`src/rtl/mcycle_ctrl_if.sv`:
```
`default_nettype none
// ============================================================================
//  Module      : mcycle_ctrl_if
//  Description : Bundle between the multi-cycle controller and its datapath.
//                The master side is the controller. It receives the opcode and
//                the status flags, and it drives the strobes and mux selects.
//  Revision    : 1.0  initial release
// ============================================================================
interface mcycle_ctrl_if #(
    parameter int OPW    = 4,
    parameter int ALUOPW = 3
);
    // Datapath to controller
    logic [OPW-1:0]    opcode;
    logic              zero;
    logic              mem_ready;

    // Controller to datapath
    logic              pc_write;
    logic              ir_write;
    logic              mem_read;
    logic              mem_write;
    logic              iord;
    logic              reg_write;
    logic              reg_dst;
    logic              alu_src_a;
    logic              pc_src;
    logic [1:0]        alu_src_b;
    logic [ALUOPW-1:0] alu_op;
    logic              ext_zero;
    logic              illegal;
    logic [3:0]        state;

    modport master (
        input  opcode, zero, mem_ready,
        output pc_write, ir_write, mem_read, mem_write, iord, reg_write,
               reg_dst, alu_src_a, pc_src, alu_src_b, alu_op, ext_zero,
               illegal, state
    );

    modport slave (
        output opcode, zero, mem_ready,
        input  pc_write, ir_write, mem_read, mem_write, iord, reg_write,
               reg_dst, alu_src_a, pc_src, alu_src_b, alu_op, ext_zero,
               illegal, state
    );
endinterface
`default_nettype wire

```
`src/rtl/mcycle_ctrl.sv`:
```
`default_nettype none
// ============================================================================
//  Module      : mcycle_ctrl
//  Description : Multi-cycle CPU control FSM. It sequences fetch, decode,
//                execute, memory and write-back states and decodes the
//                datapath strobes from the current state.
//                Optional macro MCYCLE_CTRL_MEM_WAIT_EN: when it is defined,
//                FETCH, LW_MEM and SW_MEM wait for mem_ready. When it is not
//                defined, every memory state lasts exactly one cycle.
//  Revision    : 1.0  initial release
// ============================================================================
module mcycle_ctrl #(
    parameter int OPW    = 4,
    parameter int ALUOPW = 3
) (
    input  wire logic     clk,
    input  wire logic     rst,
    mcycle_ctrl_if.master bus
);

`ifdef MCYCLE_CTRL_MEM_WAIT_EN
    localparam bit c_MEM_WAIT = 1'b1;
`else
    localparam bit c_MEM_WAIT = 1'b0;
`endif

    localparam logic [3:0] c_OP_SHIFT   = 4'd0;
    localparam logic [3:0] c_OP_LW      = 4'd1;
    localparam logic [3:0] c_OP_SW      = 4'd2;
    localparam logic [3:0] c_OP_JUMP    = 4'd3;
    localparam logic [3:0] c_OP_BEQ     = 4'd4;
    localparam logic [3:0] c_OP_BNE     = 4'd5;
    localparam logic [3:0] c_OP_ORI     = 4'd6;
    localparam logic [3:0] c_OP_NANDI   = 4'd7;
    localparam logic [3:0] c_OP_ADD     = 4'd8;
    localparam logic [3:0] c_OP_ADDI_SE = 4'd9;
    localparam logic [3:0] c_OP_ADDI_ZE = 4'd10;
    localparam logic [3:0] c_OP_NAND    = 4'd11;
    localparam logic [3:0] c_OP_SUB     = 4'd12;
    localparam logic [3:0] c_OP_SUBI_SE = 4'd13;
    localparam logic [3:0] c_OP_SUBI_ZE = 4'd14;
    localparam logic [3:0] c_OP_OR      = 4'd15;

    localparam logic [ALUOPW-1:0] c_ALU_ADD   = ALUOPW'(0);
    localparam logic [ALUOPW-1:0] c_ALU_SUB   = ALUOPW'(1);
    localparam logic [ALUOPW-1:0] c_ALU_NAND  = ALUOPW'(2);
    localparam logic [ALUOPW-1:0] c_ALU_OR    = ALUOPW'(3);
    localparam logic [ALUOPW-1:0] c_ALU_SHIFT = ALUOPW'(4);

    typedef enum logic [3:0] {
        ST_FETCH  = 4'd0,
        ST_DECODE = 4'd1,
        ST_JMP    = 4'd2,
        ST_BEQ    = 4'd3,
        ST_BNE    = 4'd4,
        ST_R_EX   = 4'd5,
        ST_R_WB   = 4'd6,
        ST_MADDR  = 4'd7,
        ST_SW_MEM = 4'd8,
        ST_LW_MEM = 4'd9,
        ST_LW_WB  = 4'd10,
        ST_I_EX   = 4'd11,
        ST_I_WB   = 4'd12,
        ST_TRAP   = 4'd13
    } state_t;

    state_t            r_state;
    state_t            w_next;
    logic [3:0]        w_op;
    logic              w_upper_nz;
    logic              w_mem_go;
    logic [ALUOPW-1:0] w_alu_fn;
    logic              w_ext_zero_op;

    logic              w_pc_write;
    logic              w_ir_write;
    logic              w_mem_read;
    logic              w_mem_write;
    logic              w_iord;
    logic              w_reg_write;
    logic              w_reg_dst;
    logic              w_alu_src_a;
    logic              w_pc_src;
    logic [1:0]        w_alu_src_b;
    logic [ALUOPW-1:0] w_alu_op;
    logic              w_ext_zero;
    logic              w_illegal;

    assign w_op = bus.opcode[3:0];

    // A memory state may advance only when the access is complete. Without
    // the wait feature, every access counts as complete at once.
    assign w_mem_go = c_MEM_WAIT ? bus.mem_ready : 1'b1;

    // Opcode bits above [3] must be zero for a legal instruction.
    generate
        if (OPW > 4) begin : g_upper_chk
            assign w_upper_nz = |bus.opcode[OPW-1:4];
        end else begin : g_no_upper
            assign w_upper_nz = 1'b0;
        end
    endgenerate

    // Map the opcode to its ALU function and to its immediate-extension mode.
    // The opcode is stable through the instruction, so ext_zero keeps the
    // same value in I_EX and in I_WB.
    always_comb begin
        w_alu_fn      = c_ALU_ADD;
        w_ext_zero_op = 1'b0;
        case (w_op)
            c_OP_SHIFT:                  w_alu_fn = c_ALU_SHIFT;
            c_OP_SUB, c_OP_SUBI_SE,
            c_OP_BEQ, c_OP_BNE:          w_alu_fn = c_ALU_SUB;
            c_OP_SUBI_ZE: begin
                w_alu_fn      = c_ALU_SUB;
                w_ext_zero_op = 1'b1;
            end
            c_OP_NAND:                   w_alu_fn = c_ALU_NAND;
            c_OP_NANDI: begin
                w_alu_fn      = c_ALU_NAND;
                w_ext_zero_op = 1'b1;
            end
            c_OP_OR:                     w_alu_fn = c_ALU_OR;
            c_OP_ORI: begin
                w_alu_fn      = c_ALU_OR;
                w_ext_zero_op = 1'b1;
            end
            c_OP_ADDI_ZE:                w_ext_zero_op = 1'b1;
            default:                     w_alu_fn = c_ALU_ADD;
        endcase
    end

    // State register. Reset returns to FETCH from any state, including TRAP.
    always_ff @(posedge clk) begin
        if (rst) begin
            r_state <= ST_FETCH;
        end else begin
            r_state <= w_next;
        end
    end

    // Next-state and output decode. All outputs default to 0, so the unused
    // encodings 14 and 15 return to FETCH with every output at 0.
    always_comb begin
        w_next      = ST_FETCH;
        w_pc_write  = 1'b0;
        w_ir_write  = 1'b0;
        w_mem_read  = 1'b0;
        w_mem_write = 1'b0;
        w_iord      = 1'b0;
        w_reg_write = 1'b0;
        w_reg_dst   = 1'b0;
        w_alu_src_a = 1'b0;
        w_pc_src    = 1'b0;
        w_alu_src_b = 2'b00;
        w_alu_op    = c_ALU_ADD;
        w_ext_zero  = 1'b0;
        w_illegal   = 1'b0;
        case (r_state)
            ST_FETCH: begin
                w_mem_read  = 1'b1;
                w_ir_write  = w_mem_go;
                w_pc_write  = w_mem_go;
                w_alu_src_b = 2'b01;
                w_next      = w_mem_go ? ST_DECODE : ST_FETCH;
            end
            ST_DECODE: begin
                w_alu_src_b = 2'b10;
                if (w_upper_nz) begin
                    w_next = ST_TRAP;
                end else begin
                    case (w_op)
                        c_OP_JUMP:                    w_next = ST_JMP;
                        c_OP_BEQ:                     w_next = ST_BEQ;
                        c_OP_BNE:                     w_next = ST_BNE;
                        c_OP_ADD, c_OP_SUB,
                        c_OP_NAND, c_OP_OR:           w_next = ST_R_EX;
                        c_OP_LW, c_OP_SW:             w_next = ST_MADDR;
                        default:                      w_next = ST_I_EX;
                    endcase
                end
            end
            ST_JMP: begin
                w_pc_write = 1'b1;
                w_pc_src   = 1'b1;
            end
            ST_BEQ, ST_BNE: begin
                w_alu_src_a = 1'b1;
                w_alu_op    = c_ALU_SUB;
                w_pc_src    = 1'b1;
                w_pc_write  = (r_state == ST_BEQ) ? bus.zero : ~bus.zero;
            end
            ST_R_EX: begin
                w_alu_src_a = 1'b1;
                w_alu_op    = w_alu_fn;
                w_next      = ST_R_WB;
            end
            ST_R_WB: begin
                w_reg_write = 1'b1;
            end
            ST_MADDR: begin
                w_alu_src_a = 1'b1;
                w_alu_src_b = 2'b11;
                w_next      = (w_op == c_OP_SW) ? ST_SW_MEM : ST_LW_MEM;
            end
            ST_SW_MEM: begin
                w_iord      = 1'b1;
                w_mem_write = 1'b1;
                w_next      = w_mem_go ? ST_FETCH : ST_SW_MEM;
            end
            ST_LW_MEM: begin
                w_iord     = 1'b1;
                w_mem_read = 1'b1;
                w_next     = w_mem_go ? ST_LW_WB : ST_LW_MEM;
            end
            ST_LW_WB: begin
                w_reg_write = 1'b1;
                w_reg_dst   = 1'b1;
            end
            ST_I_EX: begin
                w_alu_src_a = 1'b1;
                w_alu_src_b = 2'b10;
                w_alu_op    = w_alu_fn;
                w_ext_zero  = w_ext_zero_op;
                w_next      = ST_I_WB;
            end
            ST_I_WB: begin
                w_reg_write = 1'b1;
                w_ext_zero  = w_ext_zero_op;
            end
            ST_TRAP: begin
                w_illegal = 1'b1;
                w_next    = ST_TRAP;
            end
            default: begin
                w_next = ST_FETCH;
            end
        endcase
    end

    assign bus.pc_write  = w_pc_write;
    assign bus.ir_write  = w_ir_write;
    assign bus.mem_read  = w_mem_read;
    assign bus.mem_write = w_mem_write;
    assign bus.iord      = w_iord;
    assign bus.reg_write = w_reg_write;
    assign bus.reg_dst   = w_reg_dst;
    assign bus.alu_src_a = w_alu_src_a;
    assign bus.pc_src    = w_pc_src;
    assign bus.alu_src_b = w_alu_src_b;
    assign bus.alu_op    = w_alu_op;
    assign bus.ext_zero  = w_ext_zero;
    assign bus.illegal   = w_illegal;
    assign bus.state     = r_state;

endmodule
`default_nettype wire

```
`src/flat_wrapper.sv`:
```
// flat-port wrapper written by rule: the top's interface ports become plain ports
module mcycle_ctrl_flat 
#(
    parameter int OPW    = 4,
    parameter int ALUOPW = 3
)
  (clk, rst, bus_opcode, bus_zero, bus_mem_ready, bus_pc_write, bus_ir_write, bus_mem_read, bus_mem_write, bus_iord, bus_reg_write, bus_reg_dst, bus_alu_src_a, bus_pc_src, bus_alu_src_b, bus_alu_op, bus_ext_zero, bus_illegal, bus_state);
  mcycle_ctrl_if #(.OPW(OPW), .ALUOPW(ALUOPW)) bus_i ();
  input  wire logic clk;
  input  wire logic rst;
  input wire logic [$bits(bus_i.opcode)-1:0] bus_opcode;
  input wire logic [$bits(bus_i.zero)-1:0] bus_zero;
  input wire logic [$bits(bus_i.mem_ready)-1:0] bus_mem_ready;
  output wire logic [$bits(bus_i.pc_write)-1:0] bus_pc_write;
  output wire logic [$bits(bus_i.ir_write)-1:0] bus_ir_write;
  output wire logic [$bits(bus_i.mem_read)-1:0] bus_mem_read;
  output wire logic [$bits(bus_i.mem_write)-1:0] bus_mem_write;
  output wire logic [$bits(bus_i.iord)-1:0] bus_iord;
  output wire logic [$bits(bus_i.reg_write)-1:0] bus_reg_write;
  output wire logic [$bits(bus_i.reg_dst)-1:0] bus_reg_dst;
  output wire logic [$bits(bus_i.alu_src_a)-1:0] bus_alu_src_a;
  output wire logic [$bits(bus_i.pc_src)-1:0] bus_pc_src;
  output wire logic [$bits(bus_i.alu_src_b)-1:0] bus_alu_src_b;
  output wire logic [$bits(bus_i.alu_op)-1:0] bus_alu_op;
  output wire logic [$bits(bus_i.ext_zero)-1:0] bus_ext_zero;
  output wire logic [$bits(bus_i.illegal)-1:0] bus_illegal;
  output wire logic [$bits(bus_i.state)-1:0] bus_state;
  assign bus_i.opcode = bus_opcode;
  assign bus_i.zero = bus_zero;
  assign bus_i.mem_ready = bus_mem_ready;
  assign bus_pc_write = bus_i.pc_write;
  assign bus_ir_write = bus_i.ir_write;
  assign bus_mem_read = bus_i.mem_read;
  assign bus_mem_write = bus_i.mem_write;
  assign bus_iord = bus_i.iord;
  assign bus_reg_write = bus_i.reg_write;
  assign bus_reg_dst = bus_i.reg_dst;
  assign bus_alu_src_a = bus_i.alu_src_a;
  assign bus_pc_src = bus_i.pc_src;
  assign bus_alu_src_b = bus_i.alu_src_b;
  assign bus_alu_op = bus_i.alu_op;
  assign bus_ext_zero = bus_i.ext_zero;
  assign bus_illegal = bus_i.illegal;
  assign bus_state = bus_i.state;
  mcycle_ctrl #(.OPW(OPW), .ALUOPW(ALUOPW)) u_core (.clk(clk), .rst(rst), .bus(bus_i));
endmodule
```
`config.mk`:
```
export PLATFORM = asap7
export DESIGN_NAME = mcycle_ctrl_flat
export DESIGN_NICKNAME = d
export VERILOG_FILES = /design/src/rtl/mcycle_ctrl_if.sv /design/src/rtl/mcycle_ctrl.sv /design/src/flat_wrapper.sv
export SDC_FILE = /design/constraint.sdc
export NUM_CORES = 1
export LEC_CHECK = 0
export BUFFER_PORTS_ARGS = -buffer_cell BUFx4_ASAP7_75t_R
export CORE_MARGIN = 2
export CORE_UTILIZATION = 35
export CORNER = BC
export DETAILED_ROUTE_END_ITERATION = 8
export SETUP_SLACK_MARGIN = 20.0
export SLEW_MARGIN = 20
export SYNTH_ARGS = -nofsm -noshare
export SYNTH_HDL_FRONTEND = slang
export SYNTH_SLANG_ARGS = --single-unit
```
`constraint.sdc`:
```
# times in ps, capacitances in fF
create_clock -name clk -period 185 [get_ports clk]
set_input_delay 46.25 -clock clk [delete_from_list [all_inputs] [get_ports clk]]
set_output_delay 46.25 -clock clk [all_outputs]
set_load 5 [all_outputs]
```
; Word-level counts from Yosys, hierarchy flattened
; Memory sizes are Yosys's and may differ from the RTL's.
; Index checks and enable logic that the tools add are counted.
[word_totals]
regBits = 4
mem_bits_ro = 64
memories = 1
[mem_list]
columns = name, depth, width, read_ports, rd_ports_with_merged_regs, write_ports, line_no
row1 = (no name shown), 16, 4, 1, 0, 0, mcycle_ctrl.sv:172  ; case (w_op)
[classes]
eq_ne = 24
muxes = 18
bitwise = 1
n_reduce_logical = 16
[ops]
columns = operator, count
row1 = "== test 4 bit, second input constant", 12
row2 = "== test 4 x 3 -> 1 bit, second input constant", 8
row3 = case mux 4 bit (7 select lines), 1
row4 = OR reduction 2 bit, 9
row5 = 2-to-1 mux 1 bit, 13
row6 = "== test 4 x 2 -> 1 bit, second input constant", 3
row7 = case mux 3 bit (4 select lines), 1
row8 = OR reduction 5 bit, 2
row9 = zero test 4 bit, 2
row10 = case mux 2 bit (3 select lines), 1
row11 = case mux 3 bit (2 select lines), 1
row12 = OR reduction 3 bit, 2
row13 = "== test 4 x 1 -> 1 bit, second input constant", 1
row14 = OR reduction 4 bit, 1
row15 = case mux 1 bit (2 select lines), 1
row16 = NOT 1 bit, 1

; Depth between registers and ports, before layout
; Gate-level depths: netlist of run 1.
[logic_depth]
ltp_word = 4
mapped_depth = 6
mapped_depth_nobuf = 5

; Least setup slack after synthesis of run 1
; OpenSTA, ideal clock, no wires.
[synth_timing]
path_type = reg2out
startpoint = register u_core.r_state[2], in the netlist u_core.bus.state[2]
endpoint = output bus_alu_op[0]
t_arrival_ps = 147.2
required_time_ps = 138.8
path_slack_ps = -8.4
stages_incl_launch_ff = 7
path_buffers = 1
cell_sequence = DFFHQNx1 -> BUFx6f -> INVx2 -> OR3x1 -> AOI21x1 -> OA211x2 -> AO21x1
[synth_via]
elab_chain_len = 3
[synth_rtl]
columns = element, line_no
row1 = start: declaration, mcycle_ctrl.sv:67  ; state_t r_state;
row2 = start signal: assignment, mcycle_ctrl.sv:138  ; r_state <= w_next;
row3 = == test 4 x 3 -> 1 bit (tied with other cells), mcycle_ctrl.sv:159  ; case (r_state)
row4 = OR reduction 2 bit (on tied branches), -
row5 = case mux 3 bit (2 select lines) (*), mcycle_ctrl.sv:159
row6 = end: declaration, flat_wrapper.sv:24  ; output wire logic [$bits(bus_i.alu_op)-1:0] bus_alu_op;
; Mark *: on every way between the ends. The rest lies on a longest branch, timed or not.

; Worst setup path in the final report of run 1
; Same ends and word-level chain as after synthesis.

==> results of run 1 <==
## synthesized netlist by cell type
cell type / number / area (sq um)
OA211x2: 3 / 0.350
NAND2x2: 1 / 0.146
INVx1: 2 / 0.0875
BUFx3: 2 / 0.175
OA21x2: 6 / 0.612
OR4x1: 3 / 0.306
AND2x4: 1 / 0.146
NAND2x1: 3 / 0.262
INVx3: 1 / 0.0729
INVx2: 4 / 0.233
AO21x1: 6 / 0.525
XNOR2x2: 2 / 0.321
BUFx6f: 2 / 0.292
AND2x2: 10 / 0.875
OAI22x1: 2 / 0.292
XNOR2x1: 1 / 0.175
AND3x1: 8 / 0.700
OR5x1: 1 / 0.117
OR2x2: 3 / 0.262
OA31x2: 1 / 0.219
AOI21x1: 3 / 0.350
OR3x1: 2 / 0.175
NOR2x1: 8 / 0.700
DFFHQNx1: 4 / 1.17
BUFx4f: 2 / 0.233
AOI221x1: 1 / 0.204
AND4x1: 3 / 0.306
## final cells by class
cell class	count	area (sq um)	share of cell area (%)
flip-flops and latches	4	1.18	6.83
clock buffers	3	0.219	1.26
multi-input cells	68	7.20	41.7
well taps	36	1.05	6.07
inverters	7	0.467	2.70
repair buffers	64	7.17	41.5
## critical path, stage by stage (launching register included)
cell and delay, ps:
DFFHQNx1 36, BUFx6f 18, INVx4 6, OR3x1 14
AOI21x1 9, OA211x2 26, AO21x2 19, BUFx6f 14
## layer usage
metal  track usage (%)  up-vias  wire length, um
M4                1.56       12               22
M3                8.21       42              131
M1                   -      418                -
M5                2.39        0               15
M6                   0        0                0
M7                   0        -                0
M2                7.53      517              101
## path summary, 6_finish.rpt
kind | startpoint | end | slack, ps | depth (start not counted)
worst max-delay path | u_core.bus.state[2]$_SDFF_PP0_ | bus_alu_op[0] | -32 | 7
worst min-delay path | rst | u_core.bus.state[1]$_SDFF_PP0_ | 47 | 3
worst max register to register | u_core.bus.state[1]$_SDFF_PP0_ | u_core.bus.state[2]$_SDFF_PP0_ | 14 | 6
worst min register to register | u_core.bus.state[1]$_SDFF_PP0_ | u_core.bus.state[1]$_SDFF_PP0_ | 70 | 2
## per-stage QoR
stage	hold WS, ps	TNS [ps]	instance area, sq um	worst slack [ps]	cells
final	46.5	-363	17.3	-31.7	182
after global routing	46.6	-436	17.3	-36.2	182
after CTS	46.2	-379	16.9	-32.1	179
after detailed placement	70.0	-52.5	15.0	-12.6	169
after global placement	69.1	-47.0	15.0	-12.5	169
after floorplan	53.7	-1.47	9.52	-1.47	85
## what timing repair did
action / in CTS / in global routing
endpoints found under the hold margin: 0 / 0
hold buffers: 0 / 0
setup buffers: 7 / 3
pin swaps: 6 / 5
resized for setup: 37 / 6
setup endpoints to repair: 21 / 22
## kinds of logic after synthesis
group | count (synthesis)
AND/OR/NAND/NOR | 43
AO/OA/AOI/OAI | 22
buffers and inverters | 13
flip-flops | 4
XOR/XNOR | 3
## power by group
part / internal [W] / total, W / switching, W / leakage [nW]
Sequential: 0.0000500 / 0.0000585 / 0.00000846 / 0.695
Clock: 0.0000214 / 0.0000354 / 0.0000141 / 0.130
Combinational: 0.000323 / 0.000583 / 0.000260 / 14.1
==> impl_metrics.toml, run 1 <==
[sta]
clock_skew_ps = 0.682
slew_headroom_pct = 88.9
hold_viol = 0
max_freq_mhz = 4610
final_max_slew_viol_count = 0
setup_ws_ps = -31.7
rsz0062_at_grt = "true"
fin_crit_sh_pct = 117
setup_viol = 16
worst_pin_slew_ps = 35.4
period_minus_slack_ps = 217

[setup_path]
arrival_ps = 170
cp-start-kind = "flip-flop"
crit_type = "reg2out"
crit_path_max_fanout = 6
required_ps = 139
cp-end-kind = "output port"

[finish]
largest_reg_flops = 4
drive_gt1_share_pct = 71.9
layout_common_cells = "BUFx3, BUFx6f, BUFx4, AND2x2"
final_common_cell = "BUFx3"
num-fill-cells = 141
fin_util_pct = 70.1
area_growth_pct = 85.9
layout.nets = 156
diodes = 0

[floorplan]
core-area_sq_um = 24.7
row_count = 18
start_util_pct = 37.7
die_area_sq_um = 83.8
io_pins = 28
die_y_um = 9.16
dieWidth_um = 9.16

[synth]
ys_ff_latch = 4
synth_fp_nets = 93
yosys_warnings = 1
ys_seq_area_share_pct = 12.5
synth_comb_area_leader = "simple AND/OR/NAND/NOR gates"
synth_compound_area_share_pct = 27.4
synth-xor-area-share_pct = 5.33
synthCells = 85
synth_fa_ha_area_share_pct = 0
syn_avg_cell_area_sq_um = 0.109
synth_area_sq_um = 9.30
synthSimpleGateAreaFrac_pct = 42.9
synthDistinctLibCells = 27

[power_and_ir_drop]
power_w = 0.000677
leakagePower_nw = 14.9
ir_drop_v = 0.0143
p_per_area_nw_per_um2 = 39100

[clocking]
cts.sinks = 4
clockBufferDepth = 2
clk_pin_slew_worst_paths_ps = 7
cts_htree_levels = 1
cts_buffers = 3
clock_latency_ps = 26
clock-root-buffer = "BUFx2"
cts_tree = "built"

[worst_hold_path]
hold_path.class = "in2reg"

[status]
violations = "negative setup slack"
status = "finished with violations"

[place]
gp_congestion = 0.492
post-dp-hpwl_um = 227
portBuffers = 26

[route]
drc_errors = 0
vias = 989
drt_iter0_markers = 16
antenna_left = 0
drt-total-wl_um = 270
wire_per_inst_um = 1.48
vias_per_cell = 5.43
drt_first_pass_iters = 2

[global_routing]
grt_max_degree = 11
grtUsageTotal_pct = 4.05
grt_pass1_vias = 961
grt_overflow_total = 0
grt_pass1_wl_um = 446

[flow_run]
cap_violations = 0
No activity file was read; power rests on OpenSTA's default activity.
==> run 2, diff against run 1 <==
REMOVE_ABC_BUFFERS = 1   (was unset)
==> run 2 against run 1 <==
The run still ends with negative setup slack unresolved. Total power hardly changed. Worst setup slack worse by 0.97 ps. Combinational power hardly changed. Largest cell class is now buffers.
==> impl_metrics.toml, run 2 (synthesis results as in run 1) <==
[clocking]
ctsHoldBuffers = 0
cts_htree_levels = 1
cts.sinks = 4
clock_latency_ps = 25
cts_buffers = 3
clock-root-buffer = "BUFx2"
cts_tree = "built"
clk_pin_slew_worst_paths_ps = 7
clockBufferDepth = 2

[setup_path]
r2r_slack_ps = 1
cp-end-kind = "output port"
crit_path_max_fanout = 6
crit_type = "reg2out"
cp-start-kind = "flip-flop"
required_ps = 139
arrival_ps = 171

[power_and_ir_drop]
intPower_w = 0.000393
p_per_area_nw_per_um2 = 38000
p_seq_share_pct = 8.7
switchingPower_w = 0.000284
leakagePower_nw = 15.5
power_w = 0.000677
comb_power_share_pct = 86.2
switching_share_pct = 42.0
ir_drop_v = 0.0139
pwr-share-clk_pct = 5.1

[finish]
fin_util_pct = 72.1
layout.nets = 160
diodes = 0
largest_reg_flops = 4
drive_gt1_share_pct = 71.3
area_growth_pct = 91.2
finish.instance_area_sq_um = 17.8
layout_common_cells = "BUFx3, BUFx6f, BUFx4, AND3x1, AND2x2"
final_common_cell = "BUFx3"
finalNonFillerCells = 186

[route]
vias_per_cell = 5.45
vias = 1014
drt_iter0_markers = 15
drt-total-wl_um = 280
drt_first_pass_iters = 3
wire_per_inst_um = 1.51
drc_errors = 0
antenna_left = 0

[sta]
max_freq_mhz = 4590
period_minus_slack_ps = 218
rsz0062_at_grt = "true"
final_max_slew_viol_count = 0
fin_crit_sh_pct = 118
slew_headroom_pct = 89.6
setup_viol = 17
setup_ws_ps = -32.7
clock_skew_ps = 0.970
worst_pin_slew_ps = 33.3
hold_viol = 0

[floorplan]
io_pins = 28
die_y_um = 9.16
dieWidth_um = 9.16
row_count = 18
core-area_sq_um = 24.7
die_area_sq_um = 83.8
start_util_pct = 37.7

[global_routing]
grt_overflow_total = 0
grt_max_degree = 11
grt_pass1_vias = 995
grt_pass1_wl_um = 452
grtUsageTotal_pct = 4.05

[place]
post-dp-hpwl_um = 223
portBuffers = 26
dpl_cell_area_sq_um = 15.0
gp_congestion = 0.494
dp_cells = 171

[worst_hold_path]
hold_path.class = "in2reg"

[status]
status = "finished with violations"
violations = "negative setup slack"

[flow_run]
cap_violations = 0
-- run 2: power groups by stage --
stage | clock network, W | logic, W | registers (W)
2_1_floorplan | 0 | 0.000252 | 0.0000879
3_3_place_gp | 0 | 0.000482 | 0.0000595
3_5_place_dp | 0 | 0.000483 | 0.0000594
4_1_cts | 0.0000348 | 0.000556 | 0.0000592
5_1_grt | 0.0000372 | 0.000603 | 0.0000598
6_report | 0.0000343 | 0.000583 | 0.0000591
-- run 2: stage by stage --
| stage | setup WS, ps | hold slack [ps] | setup TNS, ps |
|---|---|---|---|
| 2_1_floorplan | -46.3 | 53.7 | -193 |
| 3_3_place_gp | -9.92 | 67.4 | -45.5 |
| 3_5_place_dp | -9.41 | 67.6 | -44.8 |
| 4_1_cts | -31.2 | 47.2 | -354 |
| 5_1_grt | -37.7 | 46.2 | -474 |
| 6_report | -32.7 | 46.8 | -387 |
-- run 2: final timing paths --
check / startpoint / to / depth (start not counted)
setup / recovery: u_core.bus.state[3]$_SDFF_PP0_ / bus_alu_op[0] / 6
hold / removal: rst / u_core.bus.state[1]$_SDFF_PP0_ / 3
setup reg to reg: u_core.bus.state[3]$_SDFF_PP0_ / u_core.bus.state[0]$_SDFF_PP0_ / 6
hold reg to reg: u_core.bus.state[1]$_SDFF_PP0_ / u_core.bus.state[1]$_SDFF_PP0_ / 2
-- run 2: layout make-up --
type	count	area, sq um
repair buffers	68	7.60
multi-input cells	68	7.33
fillers	138	6.88
flip-flops and latches	4	1.18
well taps	36	1.05
inverters	7	0.408
clock buffers	3	0.219
-- run 2: worst max-delay path: stages (launching register included) --
cell      delay, ps
DFFHQNx2         51
INVx2            10
OR3x1            15
AOI21x1           9
OA211x2          27
AO21x1           18
BUFx6f           15
-- run 2: timing repair --
item                       CTS  global route
pin swaps                    8             6
cloned                       0             0
resized for setup           43             9
setup endpoints to repair   21            21
setup buffers                6             6
-- run 2: layer usage --
layer	wire length, um	global-route usage, %
M7	0	0
M6	0	0
M4	25	2.22
M2	94	7.07
M3	151	9.06
M5	9	1.10
==> run 3, diff against run 2 <==
ABC_AREA = 1   (was unset)
==> run 3 against run 2 <==
The run still ends with negative setup slack unresolved. Combinational power up 1%. Critical path type unchanged. Clock power decreased by 1%. Worst hold slack improved by 1.3 ps. Critical endpoint is now bus_reg_write. Via count shrank 4.1%. Register-to-register slack better by 7 ps. Sequential share of layout area is 0.33 points lower. Clock-buffer cell count unchanged.
==> impl_metrics.toml, run 3 <==
[status]
status = "finished with violations"
violations = "negative setup slack"

[power_and_ir_drop]
power_w = 0.000687
leakagePower_nw = 15.9
p_per_area_nw_per_um2 = 36700
ir_drop_v = 0.0225

[setup_path]
slowest_delay_ps = 36
r2r_slack_ps = 8
reg2reg_to = "u_core.bus.state[2]$_SDFF_PP0_"
cp-start-kind = "flip-flop"
r2r-start = "u_core.bus.state[3]$_SDFF_PP0_"
arrival_ps = 165
crit_path_max_fanout = 4
required_ps = 139
cp-end-kind = "output port"
reg2reg_depth = 9
cp_common_cell = "BUFx6f"
critPathTopFamily = "simple AND/OR/NAND/NOR gates"
crit_buf_inv = 3
crit_chain = "BUFx6f, AND2x6, BUFx6f, OR4x1, NAND2x1, BUFx6f"
crit_type = "reg2out"
cpMaxStageDelayCell = "DFFHQNx1"

[clocking]
clk_pin_slew_worst_paths_ps = 7
cts_htree_levels = 1
cts_buffers = 3
cts.sinks = 4
ctsHoldBuffers = 0
clock_latency_ps = 25
clock-root-buffer = "BUFx2"
clockBufferDepth = 2
cts_tree = "built"

[route]
vias = 972
drt_first_pass_iters = 2
drt-m2-wl_um = 101
wl_m4_um = 13
antenna_left = 0
drt_iter0_markers = 14
wl_m3_um = 137
wire_per_inst_um = 1.37
vias_per_cell = 4.98
drt-total-wl_um = 268
drc_errors = 0

[finish]
layout_common_cells = "BUFx6f, BUFx3, NOR2x1, OAI21x1"
layout.nets = 167
num-fill-cells = 149
largest_reg_flops = 4
fin_util_pct = 68.3
final_common_cell = "BUFx6f"
drive_gt1_share_pct = 58.6
area_growth_pct = 82.6
diodes = 0
finish.instance_area_sq_um = 18.7

[synth]
yosys-top-cells-count = "INVx1, NOR2x1, NAND2x1, OAI21x1, AOI21x1"
synth_fa_ha_area_share_pct = 0
yosysTopAreaCell = "OAI21x1"
yosys_warnings = 1
synth_flop_cell = "DFFHQNx1"
async_flop_share_pct = 0
syn_avg_cell_area_sq_um = 0.105
synthCells = 98
yosys-top-cells-area = "OAI21x1, NOR2x1, DFFHQNx1, NAND2x1, AOI21x1"
synthDistinctLibCells = 22
synth_area_sq_um = 10.3
synth_compound_area_share_pct = 26.7
ys_seq_area_share_pct = 11.4
synthSimpleGateAreaFrac_pct = 45.8
ys_ff_latch = 4
synth_top_area_share_pct = 12.5
synth_comb_area_leader = "simple AND/OR/NAND/NOR gates"
synth-xor-area-share_pct = 1.56

[flow_run]
cap_violations = 0

[place]
gp_congestion = 0.485
post-dp-hpwl_um = 227
portBuffers = 26
dpl_cell_area_sq_um = 16.1

[floorplan]
io_pins = 28
die_area_sq_um = 88.6
start_util_pct = 37.4
dieWidth_um = 9.41
core-area_sq_um = 27.4
die_y_um = 9.41
row_count = 19

[sta]
hold_viol = 0
period_minus_slack_ps = 211
worst_pin_slew_ps = 46.2
max_freq_mhz = 4730
clock_skew_ps = 0.899
setup_ws_ps = -26.3
fin_crit_sh_pct = 114
slew_headroom_pct = 85.6
final_max_slew_viol_count = 0
rsz0062_at_grt = "true"
finalSetupTns_ps = -259
setup_viol = 16

[global_routing]
grt_pass1_vias = 961
grt_pass1_wl_um = 447
grt_max_degree = 6
grt_overflow_total = 0
grtUsageTotal_pct = 3.76

[worst_hold_path]
whs_path_depth = 4
hp-start = "rst"
hold_path.class = "in2reg"
hold_path_end = "u_core.bus.state[3]$_SDFF_PP0_"
[run 3: changes by cell type after synthesis, sizes merged, moves of 5 or more]
| cell | previous run | this run |
|---|---|---|
| NOR2 | 8 | 17 |
| INV | 7 | 19 |
| AND2 | 11 | 6 |
| NAND2 | 4 | 14 |
| OA21 | 6 | 0 |
| OAI21 | 0 | 11 |
[run 3: cell type report]
cell class                 count  area, sq um  share of cell area [%]
multi-input combinational     70         8.00                    42.8
clock buffer                   3        0.219                    1.17
tap                           38         1.11                    5.92
timing repair buffer          61         7.07                    37.8
inverter                      19         1.14                    6.07
sequential                     4         1.18                    6.31
[run 3: power breakdown]
part	switching, W	leakage (nW)	internal, W	total, W
logic	0.000289	15.0	0.000301	0.000590
clock network	0.0000126	0.130	0.0000213	0.0000339
registers	0.0000127	0.691	0.0000502	0.0000629
[run 3: cell families (layout without fill, tap and decap cells)]
group,Yosys count,in the layout
AOI/OAI and AO/OA,24,24
buffers and inverters,24,83
xor gates and xnor gates,1,1
and+or+nand+nor,45,45
DFF,4,4
[run 3: worst max path at each step]
stage / cells past startpoint / to / start
floorplan: 6 / bus_alu_op[2] / u_core.bus.state[2]$_SDFF_PP0_
global placement: 5 / bus_alu_src_a / u_core.bus.state[0]$_SDFF_PP0_
detailed placement: 5 / bus_alu_src_a / u_core.bus.state[0]$_SDFF_PP0_
CTS: 6 / bus_reg_write / u_core.bus.state[3]$_SDFF_PP0_
global route: 6 / bus_reg_write / u_core.bus.state[3]$_SDFF_PP0_
finish: 6 / bus_reg_write / u_core.bus.state[3]$_SDFF_PP0_
[run 3: routing by layer]
layer | vias up | part of all wire [%] | GRT usage [%]
M1 | 423 | - | -
M2 | 489 | 38 | 7.98
M4 | 17 | 4.9 | 0.413
M5 | 0 | 6.0 | 1.86
M7 | - | 0 | 0
M3 | 43 | 51 | 7.83
M6 | 0 | 0 | 0
[run 3: tightest hold or removal path: cells and delay by family]
family	cells	cell delay [ps]
buffers and inverters	2	20
AO/OA/AOI/OAI	2	16
[run 3: through the flow]
stage	setup slack (ps)	hold WS, ps	instances
after floorplan	-21.2	50.6	93
after global placement	-8.60	74.9	182
after detailed placement	-8.97	75.4	182
after CTS	-26.0	48.6	192
after global routing	-31.5	49.0	195
final	-26.3	48.1	195
[run 3: timing repair]
item,CTS,global route
resized for setup,48,7
setup buffers,7,3
endpoints found under the hold margin,0,0
setup endpoints to repair,19,22
pin swaps,6,3
